===== src/rtl/wb_select_stage_if.sv =====
// wb_select_stage_if
//   Bundles the M-stage inputs, pipeline control and W-stage outputs of the
//   write-back select stage.
//   master : pipeline side (drives stall/flush and m_*, observes w_*)
//   slave  : the stage itself (observes stall/flush and m_*, drives w_*)
interface wb_select_stage_if #(
    parameter int WIDTH = 32,
    parameter int RA_W  = 5
);
    logic             stall;
    logic             flush;
    logic             m_valid;
    logic             m_we;
    logic [RA_W-1:0]  m_wa;
    logic [2:0]       m_wsel;
    logic [2:0]       m_load_type;
    logic [1:0]       m_addr_lo;
    logic [WIDTH-1:0] m_alu;
    logic [WIDTH-1:0] m_rdata;
    logic [WIDTH-1:0] m_pc;
    logic [WIDTH-1:0] m_hilo;

    logic             w_valid;
    logic             w_we;
    logic [RA_W-1:0]  w_wa;
    logic [WIDTH-1:0] w_wd;
    logic             w_misalign;
    logic [31:0]      w_retire_cnt;

    modport master (
        output stall, flush, m_valid, m_we, m_wa, m_wsel, m_load_type,
               m_addr_lo, m_alu, m_rdata, m_pc, m_hilo,
        input  w_valid, w_we, w_wa, w_wd, w_misalign, w_retire_cnt
    );

    modport slave (
        input  stall, flush, m_valid, m_we, m_wa, m_wsel, m_load_type,
               m_addr_lo, m_alu, m_rdata, m_pc, m_hilo,
        output w_valid, w_we, w_wa, w_wd, w_misalign, w_retire_cnt
    );
endinterface


===== src/rtl/wb_select_stage.sv =====
// wb_select_stage
//   MEM/WB pipeline register fused with write-back source selection, load
//   byte/half extraction with sign/zero extension, and link-address
//   generation. All outputs are registered; w_wd is fully formed before the
//   flop so downstream forwarding sees a clean register output.
// Ports:
//   clk    rising-edge clock
//   reset  asynchronous active-high reset
//   bus    wb_select_stage_if.slave: stall/flush, M-stage inputs, W outputs
module wb_select_stage #(
    parameter int          WIDTH       = 32,
    parameter int          RA_W        = 5,
    parameter int          LINK_OFFSET = 8,
    parameter logic [31:0] SENTINEL    = 32'h12345678
) (
    input  logic                clk,
    input  logic                reset,
    wb_select_stage_if.slave    bus
);
    localparam logic [2:0] LT_LW  = 3'd0;
    localparam logic [2:0] LT_LBU = 3'd1;
    localparam logic [2:0] LT_LB  = 3'd2;
    localparam logic [2:0] LT_LHU = 3'd3;
    localparam logic [2:0] LT_LH  = 3'd4;

    localparam logic [WIDTH-1:0] SENT_W = WIDTH'(SENTINEL);
    localparam logic [WIDTH-1:0] LINK_W = WIDTH'(LINK_OFFSET);

    logic             valid_q;
    logic             we_q;
    logic [RA_W-1:0]  wa_q;
    logic [WIDTH-1:0] wd_q;
    logic             misalign_q;
    logic [31:0]      retire_cnt;

    logic [7:0]       ld_byte;
    logic [15:0]      ld_half;
    logic [WIDTH-1:0] ld_val;
    logic [WIDTH-1:0] wd_d;
    logic             we_d;
    logic             misalign_d;

    // Byte/half lanes; the half lane ignores addr_lo[0].
    always_comb begin
        ld_byte = 8'h00;
        case (bus.m_addr_lo)
            2'd0:    ld_byte = bus.m_rdata[7:0];
            2'd1:    ld_byte = bus.m_rdata[15:8];
            2'd2:    ld_byte = bus.m_rdata[23:16];
            default: ld_byte = bus.m_rdata[31:24];
        endcase
        ld_half = bus.m_addr_lo[1] ? bus.m_rdata[31:16] : bus.m_rdata[15:0];
    end

    // Load types 5-7 fall through to the full-word path.
    always_comb begin
        ld_val = bus.m_rdata;
        case (bus.m_load_type)
            LT_LBU:  ld_val = {{(WIDTH-8){1'b0}}, ld_byte};
            LT_LB:   ld_val = {{(WIDTH-8){ld_byte[7]}}, ld_byte};
            LT_LHU:  ld_val = {{(WIDTH-16){1'b0}}, ld_half};
            LT_LH:   ld_val = {{(WIDTH-16){ld_half[15]}}, ld_half};
            default: ld_val = bus.m_rdata;
        endcase
    end

    always_comb begin
        wd_d = SENT_W;
        case (bus.m_wsel)
            3'd0:    wd_d = bus.m_alu;
            3'd1:    wd_d = ld_val;
            3'd2:    wd_d = bus.m_pc + LINK_W;
            3'd3:    wd_d = bus.m_hilo;
            default: wd_d = SENT_W;
        endcase
    end

    // A full-word load is misaligned on any nonzero offset, a half only on
    // an odd one. The word data itself is passed through untouched.
    always_comb begin
        misalign_d = 1'b0;
        if (bus.m_valid && (bus.m_wsel == 3'd1)) begin
            case (bus.m_load_type)
                LT_LW:          misalign_d = (bus.m_addr_lo != 2'd0);
                LT_LHU, LT_LH:  misalign_d = bus.m_addr_lo[0];
                LT_LBU, LT_LB:  misalign_d = 1'b0;
                default:        misalign_d = (bus.m_addr_lo != 2'd0);
            endcase
        end
        we_d = bus.m_valid && bus.m_we && (bus.m_wa != '0);
    end

    // Flush beats stall; the retire counter is untouched by flush.
    always_ff @(posedge clk or posedge reset) begin
        if (reset) begin
            valid_q    <= 1'b0;
            we_q       <= 1'b0;
            wa_q       <= '0;
            wd_q       <= '0;
            misalign_q <= 1'b0;
            retire_cnt <= 32'd0;
        end else if (bus.flush) begin
            valid_q    <= 1'b0;
            we_q       <= 1'b0;
            wa_q       <= '0;
            wd_q       <= '0;
            misalign_q <= 1'b0;
        end else if (!bus.stall) begin
            valid_q    <= bus.m_valid;
            we_q       <= we_d;
            wa_q       <= bus.m_wa;
            wd_q       <= wd_d;
            misalign_q <= misalign_d;
            if (bus.m_valid) begin
                retire_cnt <= retire_cnt + 32'd1;
            end
        end
    end

    assign bus.w_valid      = valid_q;
    assign bus.w_we         = we_q;
    assign bus.w_wa         = wa_q;
    assign bus.w_wd         = wd_q;
    assign bus.w_misalign   = misalign_q;
    assign bus.w_retire_cnt = retire_cnt;
endmodule


===== src/flat_wrapper.sv =====
// flat-port wrapper written by rule: the top's interface ports become plain ports
module wb_select_stage_flat 
#(
    parameter int          WIDTH       = 32,
    parameter int          RA_W        = 5,
    parameter int          LINK_OFFSET = 8,
    parameter logic [31:0] SENTINEL    = 32'h12345678
)
  (clk, reset, bus_stall, bus_flush, bus_m_valid, bus_m_we, bus_m_wa, bus_m_wsel, bus_m_load_type, bus_m_addr_lo, bus_m_alu, bus_m_rdata, bus_m_pc, bus_m_hilo, bus_w_valid, bus_w_we, bus_w_wa, bus_w_wd, bus_w_misalign, bus_w_retire_cnt);
  wb_select_stage_if #(.WIDTH(WIDTH), .RA_W(RA_W)) bus_i ();
  input  logic clk;
  input  logic reset;
  input wire logic [$bits(bus_i.stall)-1:0] bus_stall;
  input wire logic [$bits(bus_i.flush)-1:0] bus_flush;
  input wire logic [$bits(bus_i.m_valid)-1:0] bus_m_valid;
  input wire logic [$bits(bus_i.m_we)-1:0] bus_m_we;
  input wire logic [$bits(bus_i.m_wa)-1:0] bus_m_wa;
  input wire logic [$bits(bus_i.m_wsel)-1:0] bus_m_wsel;
  input wire logic [$bits(bus_i.m_load_type)-1:0] bus_m_load_type;
  input wire logic [$bits(bus_i.m_addr_lo)-1:0] bus_m_addr_lo;
  input wire logic [$bits(bus_i.m_alu)-1:0] bus_m_alu;
  input wire logic [$bits(bus_i.m_rdata)-1:0] bus_m_rdata;
  input wire logic [$bits(bus_i.m_pc)-1:0] bus_m_pc;
  input wire logic [$bits(bus_i.m_hilo)-1:0] bus_m_hilo;
  output wire logic [$bits(bus_i.w_valid)-1:0] bus_w_valid;
  output wire logic [$bits(bus_i.w_we)-1:0] bus_w_we;
  output wire logic [$bits(bus_i.w_wa)-1:0] bus_w_wa;
  output wire logic [$bits(bus_i.w_wd)-1:0] bus_w_wd;
  output wire logic [$bits(bus_i.w_misalign)-1:0] bus_w_misalign;
  output wire logic [$bits(bus_i.w_retire_cnt)-1:0] bus_w_retire_cnt;
  assign bus_i.stall = bus_stall;
  assign bus_i.flush = bus_flush;
  assign bus_i.m_valid = bus_m_valid;
  assign bus_i.m_we = bus_m_we;
  assign bus_i.m_wa = bus_m_wa;
  assign bus_i.m_wsel = bus_m_wsel;
  assign bus_i.m_load_type = bus_m_load_type;
  assign bus_i.m_addr_lo = bus_m_addr_lo;
  assign bus_i.m_alu = bus_m_alu;
  assign bus_i.m_rdata = bus_m_rdata;
  assign bus_i.m_pc = bus_m_pc;
  assign bus_i.m_hilo = bus_m_hilo;
  assign bus_w_valid = bus_i.w_valid;
  assign bus_w_we = bus_i.w_we;
  assign bus_w_wa = bus_i.w_wa;
  assign bus_w_wd = bus_i.w_wd;
  assign bus_w_misalign = bus_i.w_misalign;
  assign bus_w_retire_cnt = bus_i.w_retire_cnt;
  wb_select_stage #(.WIDTH(WIDTH), .RA_W(RA_W), .LINK_OFFSET(LINK_OFFSET), .SENTINEL(SENTINEL)) u_core (.clk(clk), .reset(reset), .bus(bus_i));
endmodule

===== config.mk =====
export PLATFORM = asap7
export DESIGN_NAME = wb_select_stage_flat
export DESIGN_NICKNAME = d
export VERILOG_FILES = /design/src/rtl/wb_select_stage_if.sv /design/src/rtl/wb_select_stage.sv /design/src/flat_wrapper.sv
export SDC_FILE = /design/constraint.sdc
export NUM_CORES = 1
export LEC_CHECK = 0
export BUFFER_PORTS_ARGS = -buffer_cell BUFx4_ASAP7_75t_R
export CAP_MARGIN = 20
export CORE_UTILIZATION = 47
export CORNER = TC
export CTS_CLUSTER_DIAMETER = 8
export DETAILED_ROUTE_END_ITERATION = 6
export HOLD_SLACK_MARGIN = 3.0
export PLACE_DENSITY = 0.79
export SLEW_MARGIN = 10
export SYNTH_ARGS = -nofsm -noshare
export SYNTH_HDL_FRONTEND = slang
export SYNTH_SLANG_ARGS = --single-unit

===== constraint.sdc =====
# times in ps, capacitances in fF
create_clock -name clk -period 355 [get_ports clk]
set_clock_uncertainty 10 [all_clocks]
set_input_delay 35.5 -clock clk [delete_from_list [all_inputs] [get_ports clk]]
set_output_delay 35.5 -clock clk [all_outputs]
set_load 2 [all_outputs]

==> out/qor.txt <==
non-filler cells, final = 971
compound-gate portion of the synthesized area = 0.2596
Wirelength per Cell = 2.326 µm
root buffer cell = BUFx4
PortBufs = 218
FFs w/ async S/R, synth = 1.000
H-Tree Level Count = 3
leakage = 86.76 nW
RR Startpoint = u_core.bus.w_retire_cnt[1]
Fill cells = 850
number of synthesized register bits = 72
Hold Path End = u_core.bus.w_wa[3]
CTS sink cnt = 72
largest net degree at the start of global routing = 41
PD cells = 5826 nW/µm²
fin crit period = 348.0 ps
M3 Use GR = 0.2375
post-CTS resize count = 0
Max Slew Vio Count = 0
Arr. time, crit path = 384 ps
final setup vio count = 0
clock slew at reported path FFs = 24 ps
Worst Hold Depth = 3
drt drc = 0
simple-gate share of the synthesized area = 0.1913
Storage cell area = 27.29 µm²
DRT Pass-1 Iters = 4
n_diodes = 0
Cell Area, Placed = 105.6 µm²
Placed Cells = 952
Seq/Total Area, Yosys = 0.3512
CORE AREA = 162.4 µm²
first-pass GRT wire length = 3462 µm
gr usage total = 0.1221
DR vias/cell = 7.312
Post-Syn Area = 77.73 µm²
min-delay src = bus_m_wa[3]
maximum clock insertion buffer count = 2
worst rel slew slack = 0.4632
chip height = 14.86 µm
GR Util M4 = 0.06769
Final #Nets = 1019
synth-to-layout area growth = 38.38%
global route hottest layer = M2
worst hold path type = input pin to register
most common cell after layout, fill and taps aside = BUFx4
Final Hold Viols = 0
area of the multi-input gates = 44.34 µm²
Die ar. = 220.8 µm²
cell area after layout = 107.6 µm²
Required @ worst endpoint = 391 ps
Peak supply drop = 2.343 mV
cell row count = 47
reg2reg setup slack = 7 ps
Synth cell types = 30
yosys warns = 1
Post-Synthesis Cells = 577
Num CTS Buffers = 9
TritonCTS clock tree = built
Worst Max-Slew Pin Slew = 171.8 ps
via count = 7100
max-cap violations = 0
M4 Routed Length = 393 µm
grt M2 use = 0.2622
crit path kind = register to register
unrepaired setup endpoints after global routing = no
status = completed
XOR/XNOR Fraction of Synth Area = 0.1161
Initial Utilization = 0.4786
HPWL after DPL = 1898 µm
worst hold margin = 6.148 ps
M2 WL = 734 µm
Placer Congestion = 0.5973
R2R Path End = u_core.bus.w_retire_cnt[28]
WL M3 = 1055 µm
synthesized-area fraction occupied by adder cells = 0.003376
Avg Cell Area, Syn = 0.1347 µm²
Post-synth top flop = DFFASRHQNx1
number of global-route vias before repair = 6742
Top Ports = 219
combinational family with the most area after synthesis = compound AO/OA/AOI/OAI gates
share of layout cells above drive strength 1 = 0.4835
Worst Path Max Fanout = 7
Reg2Reg Depth = 6
clock insertion delay at the later pin of the skew report = 63 ps
Die Wd = 14.86 µm
Setup crit end kind = register
fin crit share = 0.9803
gr ovfl total = 0
Worst setup SP type = register
antenna-violating nets left = 0
FMAX = 2.874 GHz
Routed Wire Length = 2259 µm
fin util = 0.6623
Starting DRT DRC Count = 242
commonest cells after routing, fill and taps aside = BUFx4 (227), INVx1 (85), DFFASRHQNx1 (72), TIEHIx1 (72), AO21x1 (50)
what timing repair did:
item	4_1_cts	5_1_grt
pin swaps	3	2
hold buffers	1	0
hold endpoints to repair	1	0
setup buffers	1	1
setup endpoints to repair	1	4
power breakdown:
| part | switching (mW) | internal, mW |
|---|---|---|
| Sequential | 0.0137 | 0.194 |
| Clock | 0.0852 | 0.0745 |
| Combinational | 0.111 | 0.149 |
routing by layer:
metal	vias up	part of all wire
M1	2599	-
M4	104	0.17
M2	3688	0.32
M5	0	0.034
M6	0	0
M7	-	0
M3	709	0.47
worst max path at each step:
stage / start / to
floorplan: u_core.bus.w_retire_cnt[0] / u_core.bus.w_retire_cnt[31]
global placement: u_core.bus.w_retire_cnt[1] / u_core.bus.w_retire_cnt[30]
detailed placement: u_core.bus.w_retire_cnt[1] / u_core.bus.w_retire_cnt[30]
CTS: u_core.bus.w_retire_cnt[1] / u_core.bus.w_retire_cnt[30]
global route: u_core.bus.w_retire_cnt[1] / u_core.bus.w_retire_cnt[28]
finish: u_core.bus.w_retire_cnt[1] / u_core.bus.w_retire_cnt[28]
metrics by stage:
stage / setup slack, ps / TNS [ps] / power [mW]
after floorplan: -10.25 / -18.81 / 0.3525
after global placement: 9.073 / 0 / 0.4670
after detailed placement: 3.186 / 0 / 0.4705
after CTS: 4.292 / 0 / 0.6267
after global routing: 0.4324 / 0 / 0.6462
final: 7.000 / 0 / 0.6266
registers in the layout, indices dropped and copies added, names as in the netlist:
name / flops
u_core.bus.w_misalign: 1
u_core.bus.w_wa: 5
u_core.bus.w_valid: 1
u_core.bus.w_retire_cnt: 32
u_core.bus.w_we: 1
u_core.bus.w_wd: 32
critical path, cell delays in order, from the launching register on:
cell and delay [ps]:
DFFASRHQNx1 65, OR4x1 45, OR4x1 44, OR5x1 60, OR2x2 40, OR3x1 36
XNOR2x2 30
cell families (layout without fill, tap and decap cells):
kind of cell,Yosys count,after routing
fa+ha+maj,2,2
buf+inv,117,346
flops,72,72
simple gates,163,163
compound gates,166,166
other cells,1,72
xor+xnor,56,56
Yosys cell counts (4+ instances only):
master | count | area [µm²]
AND2x2 | 47 | 4.112
AND3x1 | 19 | 1.662
AND4x1 | 16 | 1.633
AO21x1 | 50 | 4.374
AO221x1 | 28 | 4.082
AO222x2 | 17 | 2.974
AO22x1 | 16 | 2.100
AO32x1 | 16 | 1.866
BUFx2 | 29 | 2.114
DFFASRHQNx1 | 72 | 27.29
INVx1 | 86 | 3.762
NAND2x1 | 19 | 1.662
NOR2x1 | 6 | 0.5249
OA211x2 | 24 | 2.799
OA21x2 | 4 | 0.4082
OAI21x1 | 5 | 0.5832
OR2x2 | 14 | 1.225
OR3x1 | 22 | 1.925
OR4x1 | 14 | 1.429
XNOR2x2 | 30 | 4.811
XOR2x2 | 23 | 3.689
cell type report:
| type | instances | area share |
|---|---|---|
| multi-input combinational | 387 | 0.4122 |
| timing repair buffer | 244 | 0.2284 |
| sequential | 72 | 0.2538 |
| tie | 72 | 0.02928 |
| tap | 94 | 0.02548 |
| clock inverter | 4 | 0.002982 |
| inverter | 86 | 0.03511 |
| clock buffer | 12 | 0.01274 |
Power figures use the tool's default switching activity.
